This run uses the IHP SG13G2 PDK with a modified .lib file. The gates' delay, capacitance and power values were changed, so the results differ from those of the original IHP SG13G2. The other PDK files (.lef, .gds, wire RC) are unchanged.

<file path="config.mk">
export PLATFORM = ihp-sg13g2
export DESIGN_NAME = rx_fifo_buffer
export DESIGN_NICKNAME = d
export VERILOG_FILES = /design/src/rtl/rx_fifo_buffer.sv
export SDC_FILE = /design/constraint.sdc
export NUM_CORES = 1
export LEC_CHECK = 0
export ABC_AREA = 1
export BUFFER_PORTS_ARGS = -buffer_cell sg13g2_buf_2
export CAP_MARGIN = 20
export CORE_MARGIN = 17
export CORE_UTILIZATION = 60
export CTS_BUF_LIST = sg13g2_buf_8
export DETAILED_ROUTE_END_ITERATION = 7
export LIB_FILES = /design/modified/sg13g2_stdcell_typ_1p20V_25C.lib
export PLACE_DENSITY = 0.89
export SYNTH_ARGS = -nofsm -noshare
export SYNTH_HDL_FRONTEND = slang
export SYNTH_SLANG_ARGS = --single-unit
</file>
<file path="constraint.sdc">
create_clock -name clk_i -period 5.4 [get_ports clk_i]
set_clock_uncertainty 0.1 [all_clocks]
set_input_delay 0.81 -clock clk_i [delete_from_list [all_inputs] [get_ports clk_i]]
set_output_delay 0.81 -clock clk_i [all_outputs]
set_load 0.01 [all_outputs]
</file>
<file path="src/rtl/rx_fifo_buffer.sv">
// rx_fifo_buffer
//   Receive-side byte FIFO between the UART receiver and the register block.
//   The receiver pushes completed bytes and the register block pops one byte per
//   CPU read of RXR. The head entry is always visible on rd_data_o (show-ahead).
//   The block also provides empty/full/level status, an RX threshold flag and a
//   sticky overrun flag.
//
// Build option
//   RX_FIFO_ERROR_TAG_EN : when defined, each entry also stores the frame and
//                          parity error bits of its byte, and presents them on
//                          head_*_err_o. When undefined, those inputs are ignored
//                          and the head tag outputs are tied low. The port list is
//                          the same in both builds.
//
// Ports
//   clk_i, rst_i         clock (rising edge), synchronous active-high reset
//   write_i, wr_data_i   push strobe and received byte
//   frame_err_i          frame error of the byte being pushed
//   parity_err_i         parity error of the byte being pushed
//   read_i               pop strobe
//   flush_i              discard all contents (beats read/write)
//   threshold_i          RX threshold, 0 disables threshold_o
//   overrun_clr_i        clears the sticky overrun flag
//   rd_data_o            head byte, 0 while empty
//   head_frame_err_o     frame error tag of head byte
//   head_parity_err_o    parity error tag of head byte
//   empty_o, full_o      status decoded from the entry count
//   level_o              entry count 0..DEPTH
//   threshold_o          level_o >= threshold_i and threshold_i != 0
//   overrun_o            sticky: a push was dropped because the FIFO was full

module rx_fifo_buffer #(
  parameter int DATA_WIDTH = 8,
  parameter int DEPTH      = 64,
  localparam int PTR_W     = $clog2(DEPTH)
) (
  input  logic                  clk_i,
  input  logic                  rst_i,
  input  logic                  write_i,
  input  logic [DATA_WIDTH-1:0] wr_data_i,
  input  logic                  frame_err_i,
  input  logic                  parity_err_i,
  input  logic                  read_i,
  input  logic                  flush_i,
  input  logic [5:0]            threshold_i,
  input  logic                  overrun_clr_i,
  output logic [DATA_WIDTH-1:0] rd_data_o,
  output logic                  head_frame_err_o,
  output logic                  head_parity_err_o,
  output logic                  empty_o,
  output logic                  full_o,
  output logic [PTR_W:0]        level_o,
  output logic                  threshold_o,
  output logic                  overrun_o
);

`ifdef RX_FIFO_ERROR_TAG_EN
  localparam int ENTRY_W = DATA_WIDTH + 2;
`else
  localparam int ENTRY_W = DATA_WIDTH;
`endif

  // Common width for the threshold compare so either side can be the wider one.
  localparam int CMP_W = (PTR_W + 1 > 6) ? PTR_W + 1 : 6;

  logic [ENTRY_W-1:0] mem [DEPTH];
  logic [PTR_W-1:0]   wr_ptr;
  logic [PTR_W-1:0]   rd_ptr;
  logic [PTR_W:0]     count;
  logic               overrun;

  logic               push;
  logic               pop;
  logic               drop;
  logic [ENTRY_W-1:0] wr_entry;
  logic [ENTRY_W-1:0] head_entry;
  logic [CMP_W-1:0]   level_ext;
  logic [CMP_W-1:0]   thr_ext;

  // Status is decoded from the registered count only.
  assign empty_o = (count == '0);
  assign full_o  = (count == (PTR_W+1)'(DEPTH));
  assign level_o = count;

  // A full FIFO can still accept a push when a pop frees the head slot in the
  // same cycle. Flush discards both strobes, and a flushed push is not an overrun.
  assign push = write_i && (!full_o || read_i) && !flush_i;
  assign pop  = read_i && !empty_o && !flush_i;
  assign drop = write_i && full_o && !read_i && !flush_i;

`ifdef RX_FIFO_ERROR_TAG_EN
  assign wr_entry = {frame_err_i, parity_err_i, wr_data_i};
`else
  logic unused_tags;
  assign unused_tags = frame_err_i ^ parity_err_i;
  assign wr_entry    = wr_data_i;
`endif

  // Storage array carries no reset; stale entries are hidden by the pointers.
  always_ff @(posedge clk_i) begin
    if (push && !rst_i) begin
      mem[wr_ptr] <= wr_entry;
    end
  end

  // Pointers and count. Pointers wrap naturally at DEPTH since DEPTH is a power of two.
  always_ff @(posedge clk_i) begin
    if (rst_i || flush_i) begin
      wr_ptr <= '0;
      rd_ptr <= '0;
      count  <= '0;
    end else begin
      if (push) begin
        wr_ptr <= wr_ptr + 1'b1;
      end
      if (pop) begin
        rd_ptr <= rd_ptr + 1'b1;
      end
      if (push && !pop) begin
        count <= count + 1'b1;
      end else if (pop && !push) begin
        count <= count - 1'b1;
      end
    end
  end

  // Sticky overrun: setting wins over a clear in the same cycle; flush leaves it alone.
  always_ff @(posedge clk_i) begin
    if (rst_i) begin
      overrun <= 1'b0;
    end else if (drop) begin
      overrun <= 1'b1;
    end else if (overrun_clr_i) begin
      overrun <= 1'b0;
    end
  end

  assign overrun_o = overrun;

  // Show-ahead head entry, forced to zero while empty.
  assign head_entry = empty_o ? '0 : mem[rd_ptr];
  assign rd_data_o  = head_entry[DATA_WIDTH-1:0];

`ifdef RX_FIFO_ERROR_TAG_EN
  assign head_frame_err_o  = head_entry[DATA_WIDTH+1];
  assign head_parity_err_o = head_entry[DATA_WIDTH];
`else
  assign head_frame_err_o  = 1'b0;
  assign head_parity_err_o = 1'b0;
`endif

  assign level_ext   = CMP_W'(count);
  assign thr_ext     = CMP_W'(threshold_i);
  assign threshold_o = (threshold_i != 6'd0) && (level_ext >= thr_ext);

endmodule
</file>
<file path="ihp-sg13g2_excerpts/config.mk">
# Excerpt of ihp-sg13g2/config.mk
# The design's config.mk overrides what is set with ?=.
export DONT_USE_CELLS += \
sg13g2_lgcp_1 \
sg13g2_sighold \
sg13g2_slgcp_1 \
sg13g2_dfrbp_2
export IO_PLACER_V ?= Metal2
export IO_PLACER_H ?= Metal3
export MIN_ROUTING_LAYER    ?= Metal2
export MAX_ROUTING_LAYER    ?= Metal5
</file>
<file path="ihp-sg13g2_excerpts/tech.lef">
# Excerpt of ihp-sg13g2/lef/sg13g2_tech.lef
LAYER Metal1
  TYPE ROUTING ;
  DIRECTION HORIZONTAL ;
  PITCH 0.42 ;
  WIDTH 0.16 ;
END Metal1
LAYER Metal2
  TYPE ROUTING ;
  DIRECTION VERTICAL ;
  PITCH 0.48 ;
  WIDTH 0.20 ;
END Metal2
LAYER Metal3
  TYPE ROUTING ;
  DIRECTION HORIZONTAL ;
  PITCH 0.42 ;
  WIDTH 0.20 ;
END Metal3
LAYER Metal4
  TYPE ROUTING ;
  DIRECTION VERTICAL ;
  PITCH 0.48 ;
  WIDTH 0.20 ;
END Metal4
LAYER Metal5
  TYPE ROUTING ;
  DIRECTION HORIZONTAL ;
  PITCH 0.42 ;
  WIDTH 0.20 ;
END Metal5
# Excerpt of ihp-sg13g2/lef/sg13g2_stdcell.lef
SITE CoreSite
  CLASS CORE ;
  SIZE 0.48 BY 3.78 ;
END CoreSite
</file>
<file path="ihp-sg13g2_excerpts/setRC.tcl">
# Excerpt of ihp-sg13g2/setRC.tcl
# Resistance in kohm and capacitance in pF, per um of wire. Final timing uses extracted values instead.
set_layer_rc -layer Metal2 -resistance 2.53519E-03 -capacitance 1.69121E-04
set_layer_rc -layer Metal3 -resistance 1.54329E-03 -capacitance 1.82832E-04
set_layer_rc -layer Metal4 -resistance 6.31424E-04 -capacitance 1.66454E-04
set_layer_rc -layer Metal5 -resistance 6.84051E-04 -capacitance 8.57431E-05
set_wire_rc -signal -resistance 2.07259E-03 -capacitance 1.73072E-04
set_wire_rc -clock -resistance 2.48603E-03 -capacitance 1.44812E-04
</file>
<file path="ihp-sg13g2_excerpts/modified/cells.lib">
/* Modified .lib (not the original IHP SG13G2 values) */
/* Excerpt of the modified library that the flow read. It holds, for a selection of cell families,
   the type with the most instances after synthesis of the first run. Some cells of the worst setup
   path after synthesis of the first run are included. Some of that path's arcs have their delay
   table, with only the index points near the path's slews and loads. Of an arc's conditions, only
   those that set its delay on the path are kept. Further tables are examples, with their first few
   index points only. Everything else is left out. */
/* /design/modified/sg13g2_stdcell_typ_1p20V_25C.lib (modified) */
library (sg13g2_stdcell_typ_1p20V_25C) {
  delay_model : table_lookup;
  capacitive_load_unit (1,pf);
  leakage_power_unit : "1pW";
  time_unit : "1ns";
  voltage_unit : "1V";
  nom_voltage : 1.2;
  power_lut_template (POWER_7x7ds1) {
    variable_1 : input_transition_time;
    variable_2 : total_output_net_capacitance;
  }
  lu_table_template (TIMING_DELAY_7x7ds1) {
    variable_1 : input_net_transition;
    variable_2 : total_output_net_capacitance;
  }
  power_lut_template (passive_POWER_7x1ds1) {
    variable_1 : input_transition_time;
  }
  cell (sg13g2_a21oi_1) {
    area : 9.072;
    cell_leakage_power : 81.2787;
    pin (Y) {
      direction : "output";
      function : "!((A1*A2)+B1)";
      max_capacitance : 0.3;
      timing () {
        related_pin : "B1";
        timing_sense : negative_unate;
        timing_type : combinational;
        when : "(A1 * !A2)";
        cell_rise (TIMING_DELAY_7x7ds1) {
          index_1 ("0.0186, 0.0966");
          index_2 ("0.001, 0.0234");
          values ( \
            "0.0601824, 0.24192", \
            "0.0972049, 0.289842" \
          );
        }
      }
      internal_power () {
        related_pin : "B1";
        rise_power (POWER_7x7ds1) {
          index_1 ("0.0186, 0.0966, 0.174");
          index_2 ("0.001, 0.0234, 0.039");
          values ( \
            "0.00218273, 0.00261823, 0.00257806", \
            "0.00212488, 0.00237601, 0.00242276", \
            "0.00227476, 0.0023015, 0.00235942" \
          );
        }
      }
    }
    pin (A1) {
      direction : "input";
      capacitance : 0.00253169;
    }
    pin (A2) {
      direction : "input";
      capacitance : 0.00256157;
    }
    pin (B1) {
      direction : "input";
      capacitance : 0.00241776;
    }
  }
  cell (sg13g2_a221oi_1) {
    area : 14.5152;
    pin (Y) {
      direction : "output";
      function : "!((A1*A2)+(B1*B2)+C1)";
      max_capacitance : 0.3;
      timing () {
        related_pin : "B1";
        timing_sense : negative_unate;
        timing_type : combinational;
        when : "(A1 * !A2 * B2 * !C1)";
        cell_rise (TIMING_DELAY_7x7ds1) {
          index_1 ("0.0186, 0.0966");
          index_2 ("0.001, 0.0234, 0.039");
          values ( \
            "0.129792, 0.402876, 0.58995", \
            "0.166063, 0.443292, 0.631179" \
          );
        }
      }
    }
    pin (A1) {
      direction : "input";
      capacitance : 0.0024919;
    }
    pin (A2) {
      direction : "input";
      capacitance : 0.00252207;
    }
    pin (B1) {
      direction : "input";
      capacitance : 0.00245661;
    }
    pin (B2) {
      direction : "input";
      capacitance : 0.0025373;
    }
    pin (C1) {
      direction : "input";
      capacitance : 0.00239896;
    }
  }
  cell (sg13g2_and3_1) {
    area : 12.7008;
    cell_leakage_power : 127.596;
    pin (X) {
      direction : "output";
      function : "(A*B*C)";
      max_capacitance : 0.3;
      timing () {
        related_pin : "A";
        timing_sense : positive_unate;
        timing_type : combinational;
        cell_rise (TIMING_DELAY_7x7ds1) {
          index_1 ("0.0186, 0.0966, 0.174");
          index_2 ("0.001, 0.0234, 0.039");
          values ( \
            "0.131255, 0.241642, 0.305828", \
            "0.177682, 0.288814, 0.353421", \
            "0.21148, 0.324853, 0.389491" \
          );
        }
      }
    }
    pin (A) {
      direction : "input";
      capacitance : 0.00220608;
    }
    pin (B) {
      direction : "input";
      capacitance : 0.00218754;
    }
    pin (C) {
      direction : "input";
      capacitance : 0.00219456;
    }
  }
  cell (sg13g2_buf_1) {
    area : 7.2576;
    cell_leakage_power : 75.0156;
    pin (X) {
      direction : "output";
      function : "A";
      max_capacitance : 0.3;
      timing () {
        related_pin : "A";
        timing_sense : positive_unate;
        timing_type : combinational;
        cell_rise (TIMING_DELAY_7x7ds1) {
          index_1 ("0.0186, 0.0966, 0.174");
          index_2 ("0.001, 0.0234");
          values ( \
            "0.0472159, 0.109549", \
            "0.0788256, 0.141767", \
            "0.0985986, 0.16224" \
          );
        }
      }
    }
    pin (A) {
      direction : "input";
      capacitance : 0.00226339;
    }
  }
  cell (sg13g2_dfrbpq_1) {
    area : 48.9888;
    cell_leakage_power : 347.151;
    pin (Q) {
      direction : "output";
      function : "IQ";
      max_capacitance : 0.3;
      timing () {
        related_pin : "CLK";
        timing_sense : non_unate;
        timing_type : rising_edge;
        cell_rise (TIMING_DELAY_7x7ds1) {
          index_1 ("0.0186, 0.0966, 0.174");
          index_2 ("0.001, 0.0234, 0.039");
          values ( \
            "0.226652, 0.321256, 0.384064", \
            "0.28113, 0.376568, 0.439544", \
            "0.31835, 0.413612, 0.476573" \
          );
        }
      }
    }
    pin (CLK) {
      direction : "input";
      capacitance : 0.0025758;
      internal_power () {
        rise_power (passive_POWER_7x1ds1) {
          index_1 ("0.0186, 0.0966");
          values ( \
            "0.00673855, 0.0065029" \
          );
        }
      }
    }
    pin (D) {
      direction : "input";
      capacitance : 0.00132025;
    }
    pin (RESET_B) {
      direction : "input";
      capacitance : 0.00473059;
    }
    ff (IQ,IQN) {
      clear : "RESET_B'";
      clocked_on : "CLK";
      next_state : "D";
    }
  }
  cell (sg13g2_inv_1) {
    area : 5.4432;
    cell_leakage_power : 43.4722;
    pin (Y) {
      direction : "output";
      function : "!(A)";
      max_capacitance : 0.3;
      timing () {
        related_pin : "A";
        timing_sense : negative_unate;
        timing_type : combinational;
        cell_rise (TIMING_DELAY_7x7ds1) {
          index_1 ("0.0186, 0.0966, 0.174");
          index_2 ("0.001, 0.0234");
          values ( \
            "0.0271454, 0.112064", \
            "0.0525801, 0.16814", \
            "0.0652863, 0.21256" \
          );
        }
      }
    }
    pin (A) {
      direction : "input";
      capacitance : 0.0028101;
    }
  }
  cell (sg13g2_mux2_1) {
    area : 18.144;
    cell_leakage_power : 209.388;
    pin (X) {
      direction : "output";
      function : "(!S*A0)+(S*A1)";
      max_capacitance : 0.3;
      timing () {
        related_pin : "A0";
        timing_sense : positive_unate;
        timing_type : combinational;
        cell_rise (TIMING_DELAY_7x7ds1) {
          index_1 ("0.0186, 0.0966");
          index_2 ("0.001, 0.0234, 0.039");
          values ( \
            "0.101869, 0.192928, 0.250164", \
            "0.147661, 0.239148, 0.296509" \
          );
        }
      }
    }
    pin (A0) {
      direction : "input";
      capacitance : 0.00278055;
    }
    pin (A1) {
      direction : "input";
      capacitance : 0.00288461;
    }
    pin (S) {
      direction : "input";
      capacitance : 0.00505031;
    }
  }
  cell (sg13g2_nand2_1) {
    area : 7.2576;
    cell_leakage_power : 84.4954;
    pin (Y) {
      direction : "output";
      function : "!(A*B)";
      max_capacitance : 0.3;
      timing () {
        related_pin : "A";
        timing_sense : negative_unate;
        timing_type : combinational;
        cell_fall (TIMING_DELAY_7x7ds1) {
          index_1 ("0.0186, 0.0966");
          index_2 ("0.001, 0.0234");
          values ( \
            "0.0355762, 0.146488", \
            "0.0624588, 0.195407" \
          );
        }
      }
    }
    pin (A) {
      direction : "input";
      capacitance : 0.00251076;
    }
    pin (B) {
      direction : "input";
      capacitance : 0.00259096;
    }
  }
  cell (sg13g2_nor2_1) {
    area : 7.2576;
    cell_leakage_power : 64.6803;
    pin (Y) {
      direction : "output";
      function : "!(A+B)";
      max_capacitance : 0.3;
      timing () {
        related_pin : "B";
        timing_sense : negative_unate;
        timing_type : combinational;
        cell_fall (TIMING_DELAY_7x7ds1) {
          index_1 ("0.0186, 0.0966, 0.174, 0.3294");
          index_2 ("0.001, 0.0234");
          values ( \
            "0.0223775, 0.0752154", \
            "0.0440604, 0.122177", \
            "0.0556345, 0.15724", \
            "0.0702466, 0.20967" \
          );
        }
      }
      internal_power () {
        related_pin : "B";
        rise_power (POWER_7x7ds1) {
          index_1 ("0.0186, 0.0966, 0.174");
          index_2 ("0.001, 0.0234, 0.039");
          values ( \
            "0.0013741, 0.00163111, 0.00163265", \
            "0.00132278, 0.0014753, 0.00149715", \
            "0.00141757, 0.00146169, 0.0014734" \
          );
        }
      }
    }
    pin (A) {
      direction : "input";
      capacitance : 0.00261498;
    }
    pin (B) {
      direction : "input";
      capacitance : 0.00251039;
    }
  }
  cell (sg13g2_o21ai_1) {
    area : 9.072;
    cell_leakage_power : 106.378;
    pin (Y) {
      direction : "output";
      function : "!((A1+A2)*B1)";
      max_capacitance : 0.3;
      timing () {
        related_pin : "A1";
        timing_sense : negative_unate;
        timing_type : combinational;
        cell_fall (TIMING_DELAY_7x7ds1) {
          index_1 ("0.0186, 0.0966");
          index_2 ("0.001, 0.0234");
          values ( \
            "0.0417084, 0.127246", \
            "0.065891, 0.158899" \
          );
        }
      }
    }
    pin (A1) {
      direction : "input";
      capacitance : 0.00262981;
    }
    pin (A2) {
      direction : "input";
      capacitance : 0.00260567;
    }
    pin (B1) {
      direction : "input";
      capacitance : 0.00250351;
    }
  }
  cell (sg13g2_tiehi) {
    area : 7.2576;
    cell_leakage_power : 38.3236;
    pin (L_HI) {
      direction : "output";
      function : "1";
    }
  }
  cell (sg13g2_xnor2_1) {
    area : 14.5152;
    cell_leakage_power : 175.29;
    pin (Y) {
      direction : "output";
      function : "!(A^B)";
      max_capacitance : 0.3;
      timing () {
        related_pin : "A";
        timing_sense : non_unate;
        timing_type : combinational;
        cell_rise (TIMING_DELAY_7x7ds1) {
          index_1 ("0.0186, 0.0966, 0.174");
          index_2 ("0.001, 0.0234, 0.039");
          values ( \
            "0.0489565, 0.167773, 0.248712", \
            "0.073744, 0.196725, 0.277991", \
            "0.0891425, 0.22173, 0.303699" \
          );
        }
      }
    }
    pin (A) {
      direction : "input";
      capacitance : 0.00410391;
    }
    pin (B) {
      direction : "input";
      capacitance : 0.00371447;
    }
  }
}
</file>
Results with the modified .lib:
# The excerpt's cells in the synthesized netlist of the first run
# cell_type count total_area_um2
set synth_cells_by_type {}
lappend synth_cells_by_type {a21oi_1 643 5833.3}
lappend synth_cells_by_type {nor2_1 564 4093.3}
lappend synth_cells_by_type {dfrbpq_1 538 26356.0}
lappend synth_cells_by_type {o21ai_1 315 2857.7}
lappend synth_cells_by_type {nand2_1 243 1763.6}
lappend synth_cells_by_type {buf_1 158 1146.7}
lappend synth_cells_by_type {inv_1 151 821.9}
lappend synth_cells_by_type {a221oi_1 26 377.4}
lappend synth_cells_by_type {mux2_1 5 90.7}
lappend synth_cells_by_type {xnor2_1 5 72.6}
lappend synth_cells_by_type {and3_1 1 12.7}
lappend synth_cells_by_type {tiehi 1 7.3}
lappend synth_cells_by_type {{types not in the excerpt (21)} 433 4591.0}
lappend synth_cells_by_type {{all cells} 3083 48024.1}

# Slew, load and delay along the worst setup path after synthesis of the first run
# No wires, ideal clock.
dict set report synth_path_start {
  kind {input port to output port}
  port_arrival_ns 0.8100
}
# cell_type pins edges input_slew_ns fanout output_load_pF arc_delay_ns
set synth_arcs {}
lappend synth_arcs {inv_1 {A -> Y} {fall -> rise} 0.0000 1 0.0026 0.0264}
lappend synth_arcs {nand2_1 {A -> Y} {rise -> fall} 0.0196 1 0.0024 0.0430}
lappend synth_arcs {o21ai_1 {B1 -> Y} {fall -> rise} 0.0333 1 0.0027 0.0332}
lappend synth_arcs {o21ai_1 {A1 -> Y} {rise -> fall} 0.0582 1 0.0025 0.0598}
lappend synth_arcs {a221oi_1 {B1 -> Y} {fall -> rise} 0.0356 1 0.0026 0.1570}
lappend synth_arcs {nor2_1 {B -> Y} {rise -> fall} 0.1411 1 0.0024 0.0563}
lappend synth_arcs {a21oi_1 {B1 -> Y} {fall -> rise} 0.0381 1 0.0100 0.1436}
dict set report synth_capture {
  t_arrival_ns 1.3293
  required_ns 4.4900
  slack_ns 3.1607
}

Results with the modified .lib:
==> results.sh, run 1 <==
export IMPL_syn_to_final_growth_pct=12.6
export IMPL_crit_required_ns=4.49
export IMPL_gp_congestion=0.493
export IMPL_outcome="finished, violations left"
export IMPL_r2r_end="mem[62][3]"
export IMPL_ios=43
export IMPL_rsz0062_at_grt="false"
export IMPL_num_rows=74
export IMPL_synth_area_mux_share=0.00189
export IMPL_yosysWarnings=1
export IMPL_cellLeakagePower_nw=1240
export IMPL_wl_um=99600
export IMPL_wl_metal3_um=44500
export IMPL_initial_core_util=0.608
export IMPL_drv_cap=0
export IMPL_startpoint_type="flop"
export IMPL_yosysTopAreaCell="dfrbpq_1"
export IMPL_dpl_cell_area_um2=51800
export IMPL_htreeDepth=4
export IMPL_cts_resized_gates=0
export IMPL_cts_sinks=538
export IMPL_clkTransAtPathRegs_ns=0.03
export IMPL_netlist_top_cells_area="dfrbpq_1 55%, a21oi_1 12%, nor2_1 8.5%"
export IMPL_grt_usage=0.127
export IMPL_syn_inst=3083
export IMPL_hp_class="reg -> reg"
export IMPL_r2r_slack_ns=2.27
export IMPL_finalSetupTns_ns=0
export IMPL_placed_cells_incl_taps=3699
export IMPL_fin_crit_ns=3.92
export IMPL_postCtsSetupRepairBufs=0
export IMPL_synth_ff_type="dfrbpq_1"
export IMPL_final_util=0.685
export IMPL_port_buffers=38
export IMPL_slew_headroom=0.582
export IMPL_postSynthRegisterBits=538
export IMPL_antenna_left=0
export IMPL_rr_startpoint="level_o[3]"
export IMPL_synthTopCellsByCount="643 x a21oi_1, 564 x nor2_1, 538 x dfrbpq_1"
export IMPL_antenna_found_initial=0
export IMPL_critical_path_class="reg -> out"
export IMPL_cellPowerDensity_nw_per_um2=109
export IMPL_drtIter0Drc=1708
export IMPL_final_cells=3797
export IMPL_min_from="mem[61][5]"
export IMPL_grt_pass1_wl_um=153000
export IMPL_setup_viol=0
export IMPL_synth_comb_area_leader="compound AO/OA/AOI/OAI gates"
export IMPL_post_drt_via_cell_ratio=6.06
export IMPL_worstMarginPinSlew_ns=1.05
export IMPL_cts_hold_buf=0
export IMPL_min_to="mem[61][5]"
export IMPL_routed_wl_metal4_um=5560
export IMPL_switching_share=0.204
export IMPL_report_final_slew_viol_count=0
export IMPL_die_area_um2=100000
export IMPL_clk_latency_ns=0.33
export IMPL_fin_crit_sh=0.727
export IMPL_seqPwrFrac=0.550
export IMPL_fin_area_um2=54100
export IMPL_pwr_share_clk=0.406
export IMPL_fp_dieH_um=317
export IMPL_drive_above_1_share=0.0448
export IMPL_post_synth_top_area_fraction=0.549
export IMPL_synth_compound_area_frac=0.199
export IMPL_max_freq_ghz=0.255
export IMPL_ys_seq_area_frac=0.549
export IMPL_cp_data_arrival_time_ns=3.01
export IMPL_yosys_area_share_simple=0.164
export IMPL_avgSynthCellArea_um2=15.6
export IMPL_hold_viol=0
export IMPL_yosysMostFrequentCell="a21oi_1"
export IMPL_violations="fanout limit"
export IMPL_cts_tree="built"
export IMPL_cp_end_kind="output pin"
export IMPL_nNetsFinal=3808
export IMPL_taps=0
export IMPL_post_drt_wl_per_cell_um=26.2
export IMPL_combPwrFrac=0.044
export IMPL_overflow=0
export IMPL_cts_buffer_depth=3
export IMPL_whs_ns=0.301
export IMPL_cts_buffers=85
export IMPL_synth_distinct_cells=33
export IMPL_core_um2=78900
export IMPL_p_switching_mw=1.21
export IMPL_route_vias_total=23000
export IMPL_min_delay_path_depth=2
export IMPL_drc=0
export IMPL_grt_pass1_vias=22000
export IMPL_synth_xor_area_frac=0.00181
export IMPL_num_antenna_cells=0
export IMPL_vdd_drop_max_mv=2.31
export IMPL_hpwl_um=74900
export IMPL_dr_pass1_iters=5
export IMPL_r2r_cells=14
export IMPL_clock_tree_root_cell="buf_8"
export IMPL_routedLengthmetal2_um=49500
export IMPL_internal_power_mw=4.70
export IMPL_dieWidth_um=317
export IMPL_worst_path_max_fanout=8
export IMPL_grt_max_degree=17
export IMPL_syn_area_um2=48000
export IMPL_drv_fanout=1
[cell type report]
class                      instances  area, µm²
clock inverter                     1       10.9
inverter                         160        894
timing repair buffer             402       2990
fill                            3693      24900
sequential                       538      26400
multi-input combinational       2059      17600
clock buffer                      97       2290
tie                              540       3920
[placed cells by master, fill, tap and decap left out]
cell type / count
dfrbpq_1: 538
a21o_1: 12
nor4_1: 2
a221oi_1: 26
nand2_2: 8
nand3b_1: 4
nand2b_1: 2
o21ai_1: 315
nor2b_1: 49
nor3_2: 2
inv_1: 151
tielo: 2
nand2_1: 243
and3_1: 1
xor2_1: 1
nand3_1: 44
nor2_2: 11
buf_2: 38
nor3_1: 86
buf_1: 364
nor2b_2: 3
inv_2: 7
xnor2_1: 5
a21oi_1: 643
nor4_2: 1
buf_8: 97
inv_4: 3
nor2_1: 564
a22oi_1: 32
mux2_1: 5
tiehi: 538
[sequential cells by signal, summed over array words and instances (netlist names), named ones only]
signal     flops
mem          512
level_o        7
rd_ptr         6
wr_ptr         6
overrun_o      1
[layer usage]
metal   GRT usage  share of wire
Metal5          0        0.00087
Metal3      0.202           0.45
Metal2      0.316           0.50
Metal4    0.00320          0.056
[through the flow]
stage	worst slack (ns)	power [mW]
2_1_floorplan	3.16	3.44
3_3_place_gp	1.92	3.52
3_5_place_dp	1.88	3.53
4_1_cts	1.48	5.89
5_1_grt	1.26	6.07
6_report	1.48	5.91
[how the worst max path moves through the flow]
stage,to,depth (start not counted),start,slack [ns]
final,rd_data_o[2],15,flop,1.48
after global routing,rd_data_o[1],15,flop,1.26
after CTS,rd_data_o[1],15,flop,1.48
after detailed placement,rd_data_o[1],15,flop,1.88
after global placement,rd_data_o[1],15,flop,1.92
after floorplan,threshold_o,7,threshold_i[1],3.16
[worst max-delay path: stages (launching register included)]
cell,delay (ns)
dfrbpq_1,0.34
buf_1,0.18
buf_1,0.20
buf_1,0.22
buf_1,0.21
buf_1,0.20
buf_1,0.17
o21ai_1,0.08
a21oi_1,0.10
nor3_1,0.07
nor3_1,0.22
nor3_1,0.10
nor3_1,0.23
nor2_1,0.09
nor2_1,0.15
buf_2,0.13
[logic make-up (layout without fill, tap and decap cells)]
group / Yosys count / count (layout)
AOI/OAI and AO/OA: 1028 / 1028
muxes: 5 / 5
DFF: 538 / 538
buffers and inverters: 484 / 660
and+or+nand+nor: 1020 / 1020
xor gates and xnor gates: 6 / 6
other: 2 / 540
[power by group through the flow]
| stage | Sequential [mW] | Clock, mW | Combinational [mW] |
|---|---|---|---|
| 3_5_place_dp | 3.28 | 0 | 0.247 |
| 6_report | 3.25 | 2.40 | 0.261 |
| 2_1_floorplan | 3.28 | 0 | 0.161 |
| 5_1_grt | 3.25 | 2.53 | 0.291 |
| 4_1_cts | 3.25 | 2.39 | 0.248 |
| 3_3_place_gp | 3.28 | 0 | 0.241 |
(Power assumes the default switching activity.)
==> inputs of run 2 (changes only) <==
Clock period 5.4 ns to 3.9 ns, I/O delays scaled along.
Results with the modified .lib:
==> run 2 against run 1 <==
  * The flow still finishes with violations (fanout limit)
  * Global-route usage rose by 0.18 points
  * Largest cell class unchanged
  * Critical endpoint is now rd_data_o[1]
  * Clock power rose by 38%
  * Critical path type unchanged
  * Die area did not move
  * Worst setup slack got worse by 1.0 ns
==> results.sh, run 2 (same netlist as run 1, synthesis figures left out) <==
export IMPL_outcome="finished, violations left"
export IMPL_violations="fanout limit"
export IMPL_post_drt_wl_per_cell_um=26.5
export IMPL_slew_headroom=0.752
export IMPL_port_buffers=38
export IMPL_critical_path_class="reg -> out"
export IMPL_setup_viol=0
export IMPL_taps=0
export IMPL_post_drt_via_cell_ratio=6.06
export IMPL_drc=0
export IMPL_antenna_left=0
export IMPL_startpoint_type="flop"
export IMPL_cts_buffer_depth=3
export IMPL_initial_core_util=0.608
export IMPL_finalPower_mw=8.18
export IMPL_overflow=0
export IMPL_grt_max_degree=17
export IMPL_mostFrequentLayoutCells="643 x a21oi_1, 564 x nor2_1, 538 x dfrbpq_1, 538 x tiehi, 366 x buf_1"
export IMPL_r2r_slack_ns=1.11
export IMPL_antenna_found_initial=0
export IMPL_cts_sinks=538
export IMPL_drv_fanout=1
export IMPL_clock_tree_root_cell="buf_8"
export IMPL_nNetsFinal=3822
export IMPL_core_um2=78900
export IMPL_wl_um=101000
export IMPL_wl_metal3_um=44600
export IMPL_num_antenna_cells=0
export IMPL_grt_usage=0.129
export IMPL_final_common_cell="a21oi_1"
export IMPL_drive_above_1_share=0.0478
export IMPL_dr_pass1_iters=5
export IMPL_drv_cap=0
export IMPL_top_register="mem"
export IMPL_dieWidth_um=317
export IMPL_cellPowerDensity_nw_per_um2=151
export IMPL_fp_dieH_um=317
export IMPL_gp_congestion=0.489
export IMPL_hold_viol=0
export IMPL_crit_required_ns=3.21
export IMPL_fin_crit_sh=0.883
export IMPL_grt_pass1_wl_um=155000
export IMPL_finalSetupTns_ns=0
export IMPL_rsz0062_at_grt="false"
export IMPL_hp_class="reg -> reg"
export IMPL_cts_hold_buf=0
export IMPL_postCtsSetupRepairBufs=0
export IMPL_clk_latency_ns=0.34
export IMPL_hpwl_um=75800
export IMPL_report_final_slew_viol_count=0
export IMPL_fin_crit_ns=3.44
export IMPL_clkTransAtPathRegs_ns=0.03
export IMPL_cts_buffers=85
export IMPL_ios=43
export IMPL_drtIter0Drc=1753
export IMPL_largest_reg_flops=512
export IMPL_grt_pass1_vias=22300
export IMPL_cts_tree="built"
export IMPL_num_rows=74
export IMPL_worstMarginPinSlew_ns=0.622
export IMPL_vdd_drop_max_mv=2.99
export IMPL_cts_resized_gates=0
export IMPL_max_freq_ghz=0.290
export IMPL_highest_layer="Metal5"
export IMPL_worst_path_max_fanout=8
export IMPL_cp_end_kind="output pin"
export IMPL_die_area_um2=100000
export IMPL_htreeDepth=4
export IMPL_route_vias_total=23100
export IMPL_cellLeakagePower_nw=1240
export IMPL_routedLengthmetal2_um=49300
export IMPL_syn_to_final_growth_pct=12.9
export IMPL_cp_data_arrival_time_ns=2.76
export IMPL_routed_wl_metal4_um=6640
==> run 2: changes by cell type in the layout (fill, tap and decap cells not counted) <==
cell   previous run  this run
buf_1           364       366
buf_2            38        49
buf_8            97        98
==> run 2: final timing paths <==
check,from,to,cells past startpoint
worst max-delay path,flop,rd_data_o[1],14
worst min-delay path,mem[10][0],mem[10][0],2
worst max register to register,level_o[3],mem[19][2],13
worst min register to register,mem[10][0],mem[10][0],2
==> run 2: final cells by class <==
| class | instances | area, µm² |
|---|---|---|
| Timing Repair Buffer | 416 | 3120 |
| Sequential cell | 538 | 26400 |
| Tie cell | 540 | 3920 |
| Fill cell | 3701 | 24700 |
| Inverter | 160 | 894 |
| Clock inverter | 1 | 10.9 |
| Clock buffer | 97 | 2290 |
| Multi-Input combinational cell | 2059 | 17600 |
==> run 2: report_power, final <==
| group | total, mW | switching, mW | internal (mW) |
|---|---|---|---|
| clock | 3.31 | 1.37 | 1.94 |
| combinational | 0.366 | 0.278 | 0.0884 |
| sequential | 4.50 | 0.0161 | 4.49 |
==> run 2: metal layers <==
layer | track usage | up-vias
Metal5 | 0 | -
Metal4 | 0.00443 | 27
Metal1 | - | 11600
Metal2 | 0.318 | 10500
Metal3 | 0.205 | 994
==> run 2: worst max-delay path: stages (launching register included) <==
cell and delay [ns]:
dfrbpq_1 0.36, buf_1 0.21, buf_1 0.18, buf_1 0.15
buf_1 0.16, buf_1 0.17, o21ai_1 0.08, a21oi_1 0.10
nor3_1 0.07, nor3_1 0.19, nor3_1 0.08, nor3_1 0.25
nor2_1 0.10, nor2_1 0.18, buf_2 0.13
==> run 2: per-stage QoR <==
step                setup slack, ns  instances  area (µm²)   util  hold WS (ns)
global placement              0.866       3713       51900  0.658         0.286
global route                  0.165       3811       54200  0.687         0.248
finish                        0.456       3811       54200  0.687         0.298
CTS                           0.427       3811       54200  0.687         0.273
floorplan                      1.91       3621       51900      -         0.268
detailed placement            0.809       3713       51900  0.658         0.288
==> inputs of run 3 (changes only) <==
Settings changed: REMOVE_ABC_BUFFERS from default to 1.
Results with the modified .lib:
==> run 3 against run 2 <==
  * Sequential share of layout area hardly changed
  * First-iteration DRC count grew 1.4%
  * Total power is essentially flat
  * Clock power about the same
  * Design area barely moved
  * Non-clock buffer count did not move
  * Wire length up 0.37%
  * Highest routed layer unchanged
  * Largest cell class unchanged
  * Core utilization hardly changed
  * The run still ends with fanout limit unresolved
  * Cell count about the same
==> results.sh, run 3 (same netlist as run 1, synthesis figures left out) <==
export IMPL_outcome="finished, violations left"
export IMPL_violations="fanout limit"
export IMPL_clkTransAtPathRegs_ns=0.03
export IMPL_worst_path_max_fanout=8
export IMPL_grt_max_degree=17
export IMPL_min_delay_path_depth=2
export IMPL_clock_tree_root_cell="buf_8"
export IMPL_finalSetupTns_ns=0
export IMPL_wl_um=101000
export IMPL_hpwl_um=75900
export IMPL_cts_buffer_depth=3
export IMPL_fin_area_um2=54200
export IMPL_num_rows=74
export IMPL_drv_cap=0
export IMPL_largest_reg_flops=512
export IMPL_final_cells=3812
export IMPL_core_um2=78900
export IMPL_rr_startpoint="level_o[3]"
export IMPL_syn_to_final_growth_pct=12.9
export IMPL_fp_dieH_um=317
export IMPL_crit_top_cell="buf_1"
export IMPL_dieWidth_um=317
export IMPL_final_common_cell="a21oi_1"
export IMPL_grt_pass1_wl_um=155000
export IMPL_port_buffers=38
export IMPL_cellLeakagePower_nw=1250
export IMPL_hold_viol=0
export IMPL_fin_crit_sh=0.904
export IMPL_cts_buffers=85
export IMPL_nNetsFinal=3822
export IMPL_overflow=0
export IMPL_drtIter0Drc=1778
export IMPL_die_area_um2=100000
export IMPL_r2r_cells=14
export IMPL_mostFrequentLayoutCells="643 x a21oi_1, 564 x nor2_1, 538 x dfrbpq_1, 538 x tiehi, 370 x buf_1"
export IMPL_cts_resized_gates=0
export IMPL_cellPowerDensity_nw_per_um2=151
export IMPL_route_vias_total=23300
export IMPL_hp_class="reg -> reg"
export IMPL_cp_top_family="buffers and inverters"
export IMPL_cts_sinks=538
export IMPL_cp_end_kind="output pin"
export IMPL_fin_crit_ns=3.53
export IMPL_postCtsSetupRepairBufs=0
export IMPL_r2r_slack_ns=1.00
export IMPL_seq_area_um2=26400
export IMPL_crit_path_top_delay_cell="dfrbpq_1"
export IMPL_post_drt_wl_per_cell_um=26.5
export IMPL_num_antenna_cells=0
export IMPL_critical_path_class="reg -> out"
export IMPL_slew_headroom=0.732
export IMPL_grt_usage=0.129
export IMPL_crit_required_ns=3.21
export IMPL_multiInputGateArea_um2=17600
export IMPL_cts_tree="built"
export IMPL_drv_fanout=1
export IMPL_drive_above_1_share=0.0470
export IMPL_final_util=0.687
export IMPL_max_freq_ghz=0.284
export IMPL_cp_data_arrival_time_ns=2.84
export IMPL_grt_pass1_vias=22200
export IMPL_fillers=3638
export IMPL_whs_ns=0.300
export IMPL_r2r_end="mem[58][2]"
export IMPL_crit_end="rd_data_o[4]"
export IMPL_clk_latency_ns=0.33
export IMPL_vdd_drop_max_mv=5.19
export IMPL_placed_cells_incl_taps=3713
export IMPL_antenna_left=0
export IMPL_worstMarginPinSlew_ns=0.673
export IMPL_rsz0062_at_grt="false"
export IMPL_ios=43
export IMPL_path_buf_inv=5
export IMPL_htreeDepth=4
export IMPL_dpl_cell_area_um2=51900
export IMPL_gp_congestion=0.517
export IMPL_setup_viol=0
export IMPL_startpoint_type="flop"
export IMPL_antenna_found_initial=0
export IMPL_crit_cells=11
export IMPL_report_final_slew_viol_count=0
export IMPL_taps=0
export IMPL_cp_slowest_stage_delay_ns=0.33
export IMPL_crit_chain="buf_1 -> buf_1 -> buf_1 -> buf_1 -> a21oi_1 -> a21oi_1 -> a22oi_1 -> a21oi_1 -> nor2_1 -> nor2_1 -> buf_2"
export IMPL_top_register="mem"
export IMPL_dr_pass1_iters=5
export IMPL_post_drt_via_cell_ratio=6.12
export IMPL_drc=0
export IMPL_initial_core_util=0.608
export IMPL_cts_hold_buf=0
-- run 3: cell types whose count changed in the layout (fill, tap and decap cells not counted), sizes merged --
cell	change
inv	+1
-- run 3: worst min path at each step --
stage	startpoint	endpoint	slack, ns
after floorplan	rd_ptr[5]	flop	0.27
after CTS	rst_i	overrun_o	0.29
final	mem[31][3]	mem[31][3]	0.30
after global placement	mem[61][7]	mem[61][7]	0.29
after global routing	rst_i	overrun_o	0.29
after detailed placement	mem[19][6]	mem[19][6]	0.29
-- run 3: per-layer routing --
layer	global-route usage	up-vias	wire, µm
Metal2	0.319	10600	48700
Metal1	-	11600	-
Metal5	0.00118	-	564
Metal3	0.200	1086	43700
Metal4	0.00907	43	8220
-- run 3: worst reg2reg max path: cells and delay by family (launching register included) --
kind | cells | stage delay [ns]
simple gates | 10 | 1.66
flops | 1 | 0.38
compound gates | 1 | 0.11
buf+inv | 3 | 0.45
-- run 3: layout make-up --
type                    instances  share of cell area
repair buffers                416              0.0576
inverters                     160              0.0165
clock buffers                  97              0.0422
tie cells                     540              0.0723
clock inverters                 2            0.000335
multi-input cells            2059               0.325
flip-flops and latches        538               0.486
-- run 3: through the flow --
step,worst slack [ns],total power [mW]
after global routing,0.148,8.41
final,0.375,8.18
after global placement,0.769,4.89
after floorplan,-5.54,4.74
after detailed placement,0.765,4.90
after CTS,0.337,8.15
-- run 3: power breakdown --
part	switching [mW]	total (mW)	internal, mW
clock network	1.37	3.31	1.94
logic	0.283	0.371	0.0879
registers	0.0164	4.50	4.49
